==> src/rtl/nv_ddre_arbiter.sv <==
`default_nettype none
// ============================================================================
// Module   : nv_ddre_arbiter
// Brief    : Round-robin two-port front end for the nv_ddre array; serialises
//            requests into command words and schedules power-cycle refresh.
// Revision : 1.0 - initial release
// ============================================================================
module nv_ddre_arbiter #(
    parameter int REFRESH_INTERVAL = 256,
    parameter int REFRESH_CYCLES   = 2,
    parameter int READ_LAT         = 1
) (
    input  logic        clk,
    input  logic        rst,
    input  logic        a_req_valid,
    output logic        a_req_ready,
    input  logic        a_req_write,
    input  logic [7:0]  a_req_addr,
    input  logic [7:0]  a_req_wdata,
    input  logic        b_req_valid,
    output logic        b_req_ready,
    input  logic        b_req_write,
    input  logic [7:0]  b_req_addr,
    input  logic [7:0]  b_req_wdata,
    output logic        rsp_valid,
    output logic        rsp_id,
    output logic [7:0]  rsp_data,
    output logic [17:0] mem_user_data,
    output logic        mem_enable,
    output logic        mem_wr_en,
    output logic        mem_rd_en,
    output logic        mem_power_enable,
    input  logic [7:0]  mem_user_out
);

    localparam int c_cnt_w = (REFRESH_INTERVAL > 1) ? $clog2(REFRESH_INTERVAL) : 1;
    localparam int c_rc_w  = (REFRESH_CYCLES > 1) ? $clog2(REFRESH_CYCLES) : 1;
    localparam int c_rl_w  = (READ_LAT > 1) ? $clog2(READ_LAT) : 1;

    localparam logic [c_cnt_w-1:0] c_cnt_max = c_cnt_w'(REFRESH_INTERVAL - 1);
    localparam logic [c_cnt_w-1:0] c_cnt_one = c_cnt_w'(1);
    localparam logic [c_rc_w-1:0]  c_rc_max  = c_rc_w'(REFRESH_CYCLES - 1);
    localparam logic [c_rc_w-1:0]  c_rc_one  = c_rc_w'(1);
    localparam logic [c_rl_w-1:0]  c_rl_max  = c_rl_w'(READ_LAT - 1);
    localparam logic [c_rl_w-1:0]  c_rl_one  = c_rl_w'(1);

    typedef enum logic [1:0] {
        S_IDLE    = 2'd0,
        S_ISSUE   = 2'd1,
        S_RD_WAIT = 2'd2,
        S_REFRESH = 2'd3
    } state_t;

    state_t              r_state;
    logic [c_cnt_w-1:0]  r_cnt;
    logic [c_rc_w-1:0]   r_rcnt;
    logic [c_rl_w-1:0]   r_lcnt;
    logic                r_last_grant;
    logic                r_write;
    logic                r_id;

    logic                w_refresh_due;
    logic                w_grant_a;
    logic                w_grant_b;
    logic                w_open;
    logic                w_sel_b;
    logic                w_write;
    logic [7:0]          w_addr;
    logic [7:0]          w_wdata;

    assign w_refresh_due = (r_cnt == c_cnt_max);

    // On a tie the port that did not win last time is granted.
    assign w_grant_a = a_req_valid && (!b_req_valid || r_last_grant);
    assign w_grant_b = b_req_valid && (!a_req_valid || !r_last_grant);
    assign w_open    = !rst && (r_state == S_IDLE) && !w_refresh_due;

    assign a_req_ready = w_open && w_grant_a;
    assign b_req_ready = w_open && w_grant_b;

    assign w_sel_b = b_req_ready;
    assign w_write = w_sel_b ? b_req_write : a_req_write;
    assign w_addr  = w_sel_b ? b_req_addr  : a_req_addr;
    assign w_wdata = w_sel_b ? b_req_wdata : a_req_wdata;

    always_ff @(posedge clk or posedge rst) begin
        if (rst) begin
            r_cnt <= '0;
        end else if ((r_state == S_IDLE) && w_refresh_due) begin
            r_cnt <= '0;
        end else if ((r_state != S_REFRESH) && !w_refresh_due) begin
            r_cnt <= r_cnt + c_cnt_one;
        end
    end

    always_ff @(posedge clk or posedge rst) begin
        if (rst) begin
            r_state          <= S_IDLE;
            r_rcnt           <= '0;
            r_lcnt           <= '0;
            r_last_grant     <= 1'b1;
            r_write          <= 1'b0;
            r_id             <= 1'b0;
            rsp_valid        <= 1'b0;
            rsp_id           <= 1'b0;
            rsp_data         <= 8'h00;
            mem_user_data    <= 18'h0;
            mem_enable       <= 1'b0;
            mem_wr_en        <= 1'b0;
            mem_rd_en        <= 1'b0;
            mem_power_enable <= 1'b1;
        end else begin
            rsp_valid     <= 1'b0;
            mem_enable    <= 1'b0;
            mem_wr_en     <= 1'b0;
            mem_rd_en     <= 1'b0;
            mem_user_data <= 18'h0;
            case (r_state)
                S_IDLE: begin
                    if (w_refresh_due) begin
                        r_state          <= S_REFRESH;
                        r_rcnt           <= '0;
                        mem_power_enable <= 1'b0;
                    end else if (a_req_ready || b_req_ready) begin
                        // Command word is staged here so the strobes land in ISSUE.
                        r_state       <= S_ISSUE;
                        r_write       <= w_write;
                        r_id          <= w_sel_b;
                        r_last_grant  <= w_sel_b;
                        mem_enable    <= 1'b1;
                        mem_wr_en     <= w_write;
                        mem_rd_en     <= !w_write;
                        mem_user_data <= {(w_write ? 2'b01 : 2'b10), w_addr,
                                          (w_write ? w_wdata : 8'h00)};
                    end
                end
                S_ISSUE: begin
                    if (r_write) begin
                        r_state <= S_IDLE;
                    end else begin
                        r_state <= S_RD_WAIT;
                        r_lcnt  <= '0;
                    end
                end
                S_RD_WAIT: begin
                    if (r_lcnt == c_rl_max) begin
                        r_state   <= S_IDLE;
                        rsp_valid <= 1'b1;
                        rsp_id    <= r_id;
                        rsp_data  <= mem_user_out;
                    end else begin
                        r_lcnt <= r_lcnt + c_rl_one;
                    end
                end
                S_REFRESH: begin
                    if (r_rcnt == c_rc_max) begin
                        r_state          <= S_IDLE;
                        mem_power_enable <= 1'b1;
                    end else begin
                        r_rcnt <= r_rcnt + c_rc_one;
                    end
                end
                default: r_state <= S_IDLE;
            endcase
        end
    end

endmodule
`default_nettype wire

==> config.mk <==
export PLATFORM = ihp-sg13g2
export DESIGN_NAME = nv_ddre_arbiter
export DESIGN_NICKNAME = d
export VERILOG_FILES = /design/src/rtl/nv_ddre_arbiter.sv
export SDC_FILE = /design/constraint.sdc
export NUM_CORES = 1
export LEC_CHECK = 0
export BUFFER_PORTS_ARGS = -buffer_cell sg13g2_buf_2
export CORE_MARGIN = 24
export CORE_UTILIZATION = 54
export DETAILED_ROUTE_END_ITERATION = 10
export PLACE_DENSITY_LB_ADDON = 0.12
export SYNTH_ARGS = -nofsm -noshare
export SYNTH_HDL_FRONTEND = slang
export SYNTH_SLANG_ARGS = --single-unit
==> constraint.sdc <==
create_clock -name clk -period 2 [get_ports clk]
set_clock_uncertainty 0.15 [all_clocks]
set_input_delay 0.2 -clock clk [delete_from_list [all_inputs] [get_ports clk]]
set_output_delay 0.2 -clock clk [all_outputs]
set_load 0.01 [all_outputs]
==> metrics, run 1 <==
IR Drop Worst-Case VDD 2064 uV; Synth Net Count 250; cell chain of the critical path nand4_1, or2_1, buf_1, nand3_1, buf_1, o21ai_1, dlygate4sd3_1; Seq. cell area 2156 um^2; sequential-to-total area share from yosys stat 59.28%; GRT busiest layer Metal2; die outline height 130.1 um; Metal4 layer usage reported by global route 0%; per-cell via count in the routed design 5.783; run status completed; clock network fraction of design power 14.5%; critical path endpoint category register; post-route clock period utilization 93.82%; number of unique standard cell types used by synthesis 25; clock transition at the registers of the reported paths 0.05 ns; Critical Path Source Type register; tap cell count 0; area delta synth->final 40.72%; hpwl dp 6.096 mm; post-layout utilization of the core 78.99%; total routing resource utilization after global routing 7.318%; die outline width 130.1 um; first-pass GRT wire length 13.66 mm; leading register cell type out of synthesis sg13g2_dfrbpq_1; Crit path required time 1.97 ns; Metal2 routing resource usage after global routing 19.52%; Crit path largest cell delay 0.39 ns; Root Driver sg13g2_buf_4; pins over their fanout limit 0; tightest hold margin 0.01363 ns; area of combinational cells with multiple inputs 1223 um^2; number of buffers inserted by port buffering 79; clock tree from TritonCTS built; most instantiated library cell after synthesis sg13g2_dfrbpq_1; power per cell area 500.4 nW/um^2; portion of synthesized cell area occupied by the leading cell type 59.28%; power spent charging and discharging nets 0.0005619 W; min-delay worst type in -> reg; Starting Density 56.13%; Hold Violations, Final 0; total gr overflow 0; DRC Markers 0; Filler cells 248; overall die area 16910 um^2; portion of total power attributed to combinational logic 21.5%; setup total negative slack 0 ns; ant diodes 0; biggest area contributors in the synthesized netlist sg13g2_dfrbpq_1 (59%), sg13g2_o21ai_1 (8.2%), sg13g2_nand3_1 (5.5%), sg13g2_mux2_1 (4.5%), sg13g2_inv_1 (3.7%); Mapped Cells 204; vias in the first global route 1955; critical path arrival 1.85 ns; initial antenna violation count 0; Slew HR 88.60%; proportion of power drawn by flip-flops and latches 64.0%; Core Rows 21; Detailed Routing Iterations Pass 1 4; worst skew pair latency 0.23 ns; Core Region 6477 um^2; synthesized area per cell 17.82 um^2; Max Root-Sink Buffers 2; slew of the pin with the lowest slew margin 0.2858 ns; Clock Sink Count 44; pin count of the biggest net entering global routing 9; number of endpoints failing setup at the final stage 0; share of cells above drive strength 1 26.69%; Final Wtd Congestion 0.5466; largest area contributor in the synthesized netlist sg13g2_dfrbpq_1; top-level port count 80; 1st-iter DRT viols 169; cell type with the highest occurrence count on the critical path sg13g2_buf_1; final antenna-violating net count 0; maximum level of the CTS H-tree 3; routed wire length per instance 26.68 um; Worst Path Max Fanout 8; LEAKAGE 129.5 nW; most used standard cells in the synthesized netlist sg13g2_dfrbpq_1 (44), sg13g2_o21ai_1 (33), sg13g2_inv_1 (25); post-synth design cell area 3636 um^2; internal power of the cells 0.001998 W; number of pins with negative max-slew slack in the final report 0; Metal3 layer usage reported by global route 10.78%; Setup CP Type reg -> reg; layout net count 385; register bit count reported by yosys 44; crit path max-delay cell type sg13g2_dlygate4sd3_1; total of cells resized after clock tree synthesis 0; number of warnings issued by yosys 1; max-cap violation count 0; Via Count 1972; fmax 533.0 MHz; setup repair after global routing missed its margin no; TritonCTS Buffers 9; drt total wl 9.098 mm; switching part of the total 21.95%; clock period minus worst slack 1.876 ns
-- worst paths after layout --
kind | startpoint | to | slack, ns | depth (start not counted)
worst min-delay path | a_req_addr[6] | mem_user_data[14] | 0.01 | 3
max in group asynchronous | rst | mem_user_data[12] | 1.12 | 4
worst max register to register | r_cnt[3] | mem_user_data[7] | 0.12 | 7
worst min register to register | rsp_data[7] | rsp_data[7] | 0.17 | 1
min in group asynchronous | rst | mem_power_enable | 0.11 | 2
worst max-delay path | r_cnt[3] | mem_user_data[7] | 0.12 | 7
-- layer usage --
layer	wire length (um)	share of wire, %	vias up
Metal3	3762	41	59
Metal1	-	-	999
Metal2	5044	55	914
Metal4	291	3.2	0
Metal5	0	0	-
-- metrics by stage --
step	total power, W	area, um^2	cells	setup slack, ns
after global routing	0.002682	5117	341	0.03143
after floorplan	0.001914	3636	204	0.6744
final	0.002560	5117	341	0.1237
after detailed placement	0.002137	4364	289	0.5840
after global placement	0.002129	4364	289	0.6178
after CTS	0.002548	5022	333	0.1928
-- layout make-up --
| type | count | area share (%) |
|---|---|---|
| Sequential cell | 44 | 42.13 |
| Clock inverter | 4 | 0.4255 |
| Timing Repair Buffer | 136 | 28.33 |
| Multi-Input combinational cell | 123 | 23.90 |
| Inverter | 25 | 2.660 |
| Clock buffer | 9 | 2.553 |
-- worst max-delay path, delay by kind of cell, from the launching register on --
family	cells	cell delay [ns]
AO/OA/AOI/OAI	1	0.11
buffers and inverters	3	0.75
flip-flops	1	0.23
AND/OR/NAND/NOR	3	0.51
-- cells by family (layout without fill, tap and decap cells) --
family	count (synthesis)	after routing	share of synthesized area [%]
AND/OR/NAND/NOR	61	61	15.17
AO/OA/AOI/OAI	53	53	13.97
flip-flops	44	44	59.28
buffers and inverters	37	174	7.086
multiplexers	9	9	4.491
-- registers in the layout (all words and copies together) (netlist names) --
| name | flops |
|---|---|
| r_write | 1 |
| mem_rd_en | 1 |
| rsp_data | 8 |
| r_rcnt | 1 |
| mem_user_data | 16 |
| r_cnt | 8 |
| r_state | 2 |
| mem_enable | 1 |
| rsp_id | 1 |
| mem_wr_en | 1 |
| r_last_grant | 1 |
| r_id | 1 |
| mem_power_enable | 1 |
| rsp_valid | 1 |
-- repair_timing --
action / in CTS / in global routing
setup buffers: 0 / 4
hold buffers: 31 / 4
endpoints found under the hold margin: 17 / 4
setup endpoints to repair: 0 / 3
-- power by group through the flow --
stage                     sequential (W)  clock (W)  combinational (W)
after floorplan                  0.00166          0           0.000254
final                            0.00164   0.000371           0.000551
after global placement           0.00165          0           0.000479
after CTS                        0.00164   0.000371           0.000539
after detailed placement         0.00165          0           0.000484
after global routing             0.00166   0.000409           0.000610
-- placed cells by master, fill, tap and decap left out, types with 2 or more instances in the layout --
cell / Yosys / final
sg13g2_buf_2: 2 / 80
sg13g2_dfrbpq_1: 44 / 44
sg13g2_dlygate4sd3_1: 0 / 35
sg13g2_o21ai_1: 33 / 33
sg13g2_inv_1: 25 / 29
sg13g2_nand3_1: 22 / 22
sg13g2_buf_1: 7 / 21
sg13g2_a21oi_1: 12 / 12
sg13g2_nor2_1: 9 / 9
sg13g2_mux2_1: 9 / 9
sg13g2_buf_4: 2 / 9
sg13g2_nand2_1: 8 / 8
sg13g2_nor3_1: 6 / 6
sg13g2_a21o_1: 5 / 5
sg13g2_nand2b_1: 3 / 3
sg13g2_and2_1: 3 / 3
sg13g2_nand4_1: 2 / 2
sg13g2_and3_1: 2 / 2
sg13g2_and4_1: 2 / 2
sg13g2_a22oi_1: 2 / 2
Power figures use the tool's default switching activity.
==> run 2: changes to the inputs <==
--- a/config.mk
+++ b/config.mk
@@ -7,7 +7,7 @@
 export LEC_CHECK = 0
 export BUFFER_PORTS_ARGS = -buffer_cell sg13g2_buf_2
 export CORE_MARGIN = 24
-export CORE_UTILIZATION = 54
+export CORE_UTILIZATION = 45
 export DETAILED_ROUTE_END_ITERATION = 10
 export PLACE_DENSITY_LB_ADDON = 0.12
 export SYNTH_ARGS = -nofsm -noshare
==> metrics, run 2 (same netlist as run 1, synthesis figures left out) <==
LEAKAGE 207.4 nW (+60%); die outline width 137.9 um (+6.0%); Slew HR 90.26% (+1.7 points); post-route clock period utilization 92.78% (-1.0 points); vias in the first global route 1929 (-1.3%); critical path endpoint category register; pin count of the biggest net entering global routing 9 (unchanged); Detailed Routing Iterations Pass 1 4 (unchanged); tap cell count 0 (unchanged); pins over their fanout limit 0 (unchanged); top-level port count 80 (unchanged); Critical Path Source Type register; most common cell after layout, fill and taps aside sg13g2_buf_2; share of cells above drive strength 1 27.84% (+1.2 points); DRC Markers 0 (unchanged); clock tree from TritonCTS built; per-cell via count in the routed design 5.440 (-5.9%); Starting Density 46.59% (-9.5 points); Core Rows 23 (+9.5%); run status completed; Setup CP Type reg -> reg; total routing resource utilization after global routing 6.264% (-1.1 points); Worst Path Max Fanout 8 (unchanged); die outline height 137.9 um (+6.0%); setup repair after global routing missed its margin no; Root Driver sg13g2_buf_4; Via Count 1817 (-7.9%); number of endpoints failing setup at the final stage 0 (unchanged); Clock Sink Count 44 (unchanged); max-cap violation count 0 (unchanged); Seq. cell area 2156 um^2 (unchanged); routed wire length per instance 25.84 um (-3.2%); drt total wl 8.630 mm (-5.1%); Final Wtd Congestion 0.5697 (+4.2%); worst skew pair latency 0.23 ns (about the same); area of combinational cells with multiple inputs 1225 um^2 (+0.15%); ant diodes 0 (unchanged); clock transition at the registers of the reported paths 0.05 ns (about the same); fmax 538.9 MHz (+1.1%); number of buffers inserted by port buffering 79 (unchanged); largest reg by FF count mem_user_data; clock period minus worst slack 1.856 ns (-0.02065 ns); slew of the pin with the lowest slew margin 0.2442 ns (-0.04152 ns); maximum level of the CTS H-tree 3 (unchanged); top flop regs mem_user_data x16, r_cnt x8, rsp_data x8; setup total negative slack 0 ns (unchanged); min-delay worst type in -> reg; first-pass GRT wire length 13.20 mm (-3.3%); Max Root-Sink Buffers 2 (unchanged); critical path arrival 1.82 ns (-0.03 ns); Crit path required time 1.96 ns (about the same); TritonCTS Buffers 9 (unchanged); total gr overflow 0 (unchanged); Hold Violations, Final 0 (unchanged); area delta synth->final 38.92%; hpwl dp 6.316 mm (+3.6%); overall die area 19010 um^2 (+12%); final antenna-violating net count 0 (unchanged); layout net count 378 (-1.8%); number of setup buffers added after CTS 0 (unchanged); power per cell area 505.6 nW/um^2 (+1.1%); initial antenna violation count 0 (unchanged); IR Drop Worst-Case VDD 3007 uV (+46%); Core Region 7804 um^2 (+20%); post-layout utilization of the core 64.73% (-14 points); 1st-iter DRT viols 148 (-12%); Filler cells 398 (+60%); number of pins with negative max-slew slack in the final report 0 (unchanged); most frequent cells in the layout sg13g2_buf_2 (81), sg13g2_dfrbpq_1 (44), sg13g2_o21ai_1 (33), sg13g2_dlygate4sd3_1 (33), sg13g2_inv_1 (29); number of flip-flops in the largest register 16 (unchanged)
## run 2: changes by cell type in the layout (fill, tap and decap cells not counted), sizes merged
cell	change
dlygate4sd3	-2
buf	-5
## run 2: timing repair
action,CTS,global route
hold buffers,32,1
gates resized for setup,0,2
hold endpoints to repair,17,1
setup endpoints to repair,0,8
## run 2: cell type report
cell class	count	area share (%)
flip-flops and latches	44	42.67
repair buffers	129	27.37
multi-input cells	123	24.25
inverters	25	2.694
clock buffers	9	2.586
clock inverters	4	0.4310
## run 2: metal layers
metal	vias to the layer above	global-route usage, %	wire length (um)
Metal5	-	0	14
Metal4	2	0	81
Metal3	24	9.127	3597
Metal2	806	16.86	4936
Metal1	985	-	-
## run 2: worst max-delay path, cell delays in order (launching register included)
cell and delay (ns):
sg13g2_dfrbpq_1 0.26, sg13g2_nand4_1 0.21, sg13g2_or2_2 0.25, sg13g2_buf_1 0.17, sg13g2_buf_1 0.18, sg13g2_nand3_1 0.09, sg13g2_o21ai_1 0.06, sg13g2_dlygate4sd3_1 0.38
## run 2: final timing paths
kind | end | cells past startpoint | start | slack, ns
min in group asynchronous | r_state[0] | 2 | rst | 0.21
worst min register to register | rsp_data[3] | 1 | rsp_data[3] | 0.17
worst max register to register | mem_user_data[4] | 7 | r_cnt[0] | 0.14
worst max-delay path | mem_user_data[4] | 7 | r_cnt[0] | 0.14
max in group asynchronous | mem_user_data[1] | 4 | rst | 1.02
worst min-delay path | rsp_data[2] | 2 | mem_user_out[2] | 0.02
## run 2: stage by stage
stage               worst slack (ns)  std cells  cell area, um^2  total power (W)  hold WS [ns]
finish                        0.1443        334             5051         0.002554       0.01527
global route                 0.03659        334             5051         0.002682      0.001210
CTS                           0.1010        333             5031         0.002565     0.0006254
detailed placement            0.5051        288             4356         0.002145        0.1573
global placement              0.5421        288             4356         0.002136        0.1487
floorplan                     0.6744        204             3636         0.001914        0.1248
## run 2: report_power, final
part	switching [W]	total, W	internal (W)
Sequential	0.000113	0.00164	0.00153
Combinational	0.000251	0.000548	0.000296
Clock	0.000192	0.000364	0.000171
Total	0.000557	0.00255	0.00200
==> run 3: changes to the inputs <==
--- a/config.mk
+++ b/config.mk
@@ -6,10 +6,12 @@
 export NUM_CORES = 1
 export LEC_CHECK = 0
 export BUFFER_PORTS_ARGS = -buffer_cell sg13g2_buf_2
+export CORE_ASPECT_RATIO = 1.25
 export CORE_MARGIN = 24
 export CORE_UTILIZATION = 45
 export DETAILED_ROUTE_END_ITERATION = 10
 export PLACE_DENSITY_LB_ADDON = 0.12
+export REMOVE_ABC_BUFFERS = 1
 export SYNTH_ARGS = -nofsm -noshare
 export SYNTH_HDL_FRONTEND = slang
 export SYNTH_SLANG_ARGS = --single-unit
==> metrics, run 3 (same netlist as run 1, synthesis figures left out) <==
Core Rows 25 (+8.7%); initial antenna violation count 0 (unchanged); Via Count 1900 (+4.6%); Crit path required time 1.97 ns (about the same); clock tree from TritonCTS built; 1st-iter DRT viols 118 (-20%); number of endpoints failing setup at the final stage 0 (unchanged); number of buffers inserted by port buffering 79 (unchanged); RR Startpoint r_cnt[0]; largest reg by FF count mem_user_data; layout net count 386 (+2.1%); max-cap violation count 0 (unchanged); final antenna-violating net count 0 (unchanged); drt total wl 8.592 mm (-0.44%); TritonCTS Buffers 9 (unchanged); Clock Sink Count 44 (unchanged); Final Wtd Congestion 0.5358 (-6.0%); tap cell count 0 (unchanged); per-cell via count in the routed design 5.556 (+2.1%); hpwl dp 6.297 mm (-0.30%); vias in the first global route 1890 (-2.0%); Setup WS pre-CTS 0.5623 ns (+0.05718 ns); clock transition at the registers of the reported paths 0.05 ns (about the same); critical path endpoint category register; overall die area 19070 um^2 (+0.28%); die outline width 128.4 um (-6.9%); Detailed Routing Iterations Pass 1 4 (unchanged); Hold Crit Start mem_user_out[4]; number of setup buffers added after CTS 0 (unchanged); die outline height 148.5 um (+7.7%); pins over their fanout limit 0 (unchanged); post-route total power 0.002561 W (+0.27%); Setup CP Type reg -> reg; IR Drop Worst-Case VDD 4659 uV (+55%); top flop regs mem_user_data x16, r_cnt x8, rsp_data x8; Hold Path Stages 2 (unchanged); Worst Slack Setup Final 0.1456 ns (+0.001338 ns); reg-to-reg setup timing slack 0.15 ns (about the same); pin count of the biggest net entering global routing 9 (unchanged); slew of the pin with the lowest slew margin 0.2849 ns (+0.04068 ns); total routing resource utilization after global routing 6.322% (+0.057 points); min-delay worst type in -> reg; Starting Density 48.00% (+1.4 points); number of pins with negative max-slew slack in the final report 0 (unchanged); fmax 539.3 MHz (about the same); power per cell area 495.4 nW/um^2 (-2.0%); setup repair after global routing missed its margin no; maximum level of the CTS H-tree 3 (unchanged); Critical Path Source Type register; Worst Path Max Fanout 8 (unchanged); Root Driver sg13g2_buf_4; Slew HR 88.64% (-1.6 points); cells on worst reg2reg path 7 (unchanged); Core Region 7575 um^2 (-2.9%); critical path arrival 1.82 ns (about the same); most frequent cells in the layout sg13g2_buf_2 (80), sg13g2_dfrbpq_1 (44), sg13g2_dlygate4sd3_1 (40); critical register-to-register path endpoint mem_user_data[3]; share of cells above drive strength 1 26.61% (-1.2 points); setup total negative slack 0 ns (unchanged); DRC Markers 0 (unchanged); total gr overflow 0 (unchanged); run status completed; first-pass GRT wire length 12.83 mm (-2.8%); LEAKAGE 189.7 nW (-8.6%); number of flip-flops in the largest register 16 (unchanged); routed wire length per instance 25.12 um (-2.8%); Hold Violations, Final 0 (unchanged); worst hold path endpoint rsp_data[4]; top-level port count 80 (unchanged); clock period minus worst slack 1.854 ns (-0.001338 ns); ant diodes 0 (unchanged); post-route clock period utilization 92.72% (about the same); Max Root-Sink Buffers 2 (unchanged); most common cell after layout, fill and taps aside sg13g2_buf_2; area delta synth->final 42.17%; worst skew pair latency 0.23 ns (about the same)
-- run 3: cell count changes in the layout (fill, tap and decap cells not counted), sizes merged --
cell / change
dlygate4sd3: +7
buf: +1
-- run 3: area by class of cell --
class | count | area (um^2)
timing repair buffer | 137 | 1502
multi-input combinational | 123 | 1223
fill | 359 | 2406
clock buffer | 9 | 130.6
inverter | 25 | 136.1
sequential | 44 | 2156
clock inverter | 4 | 21.77
-- run 3: stage by stage --
step           std cells  instance area [um^2]  utilization (%)  hold slack [ns]
2_1_floorplan        192                  3514                -           0.1249
3_5_place_dp         289                  4364            57.60           0.1505
5_1_grt              342                  5169            68.24         0.004674
4_1_cts              337                  5088            67.16         0.002283
6_report             342                  5169            68.24          0.01483
3_3_place_gp         289                  4364            57.60           0.1487
-- run 3: worst max-delay path by stage --
| stage | from | end | slack, ns | depth (start not counted) |
|---|---|---|---|---|
| 6_report | r_cnt[0] | mem_user_data[3] | 0.15 | 7 |
| 5_1_grt | r_cnt[0] | mem_user_data[7] | 0.05 | 7 |
| 4_1_cts | r_cnt[2] | mem_user_data[6] | 0.17 | 7 |
| 3_5_place_dp | r_cnt[2] | mem_user_data[5] | 0.56 | 6 |
| 3_3_place_gp | rst | a_req_ready | 0.57 | 7 |
| 2_1_floorplan | r_state[1] | mem_user_data[0] | 0.66 | 4 |
-- run 3: metal layers --
metal   wire [um]  global-route usage [%]  up-vias
Metal5          0                       0        -
Metal4        155                       0        0
Metal1          -                       -     1000
Metal2       5013                   17.35      860
Metal3       3422                   8.862       40
-- run 3: power by group --
part,switching [W],internal (W),total (W)
Clock,0.000192,0.000171,0.000364
Sequential,0.000113,0.00153,0.00164
Combinational,0.000249,0.000305,0.000555
Total,0.000555,0.00201,0.00256
-- run 3: worst max-delay path, stage by stage, from the launching register on --
cell                  delay [ns]
sg13g2_dfrbpq_1             0.25
sg13g2_nand4_1              0.24
sg13g2_or2_1                0.21
sg13g2_buf_1                0.15
sg13g2_nand3_1              0.08
sg13g2_buf_1                0.18
sg13g2_o21ai_1              0.10
sg13g2_dlygate4sd3_1        0.39
-- run 3: repair_timing --
action                                 4_1_cts  5_1_grt
endpoints found under the hold margin       19        5
setup endpoints to repair                    0        0
gates resized for setup                      0        0
hold buffers                                35        5
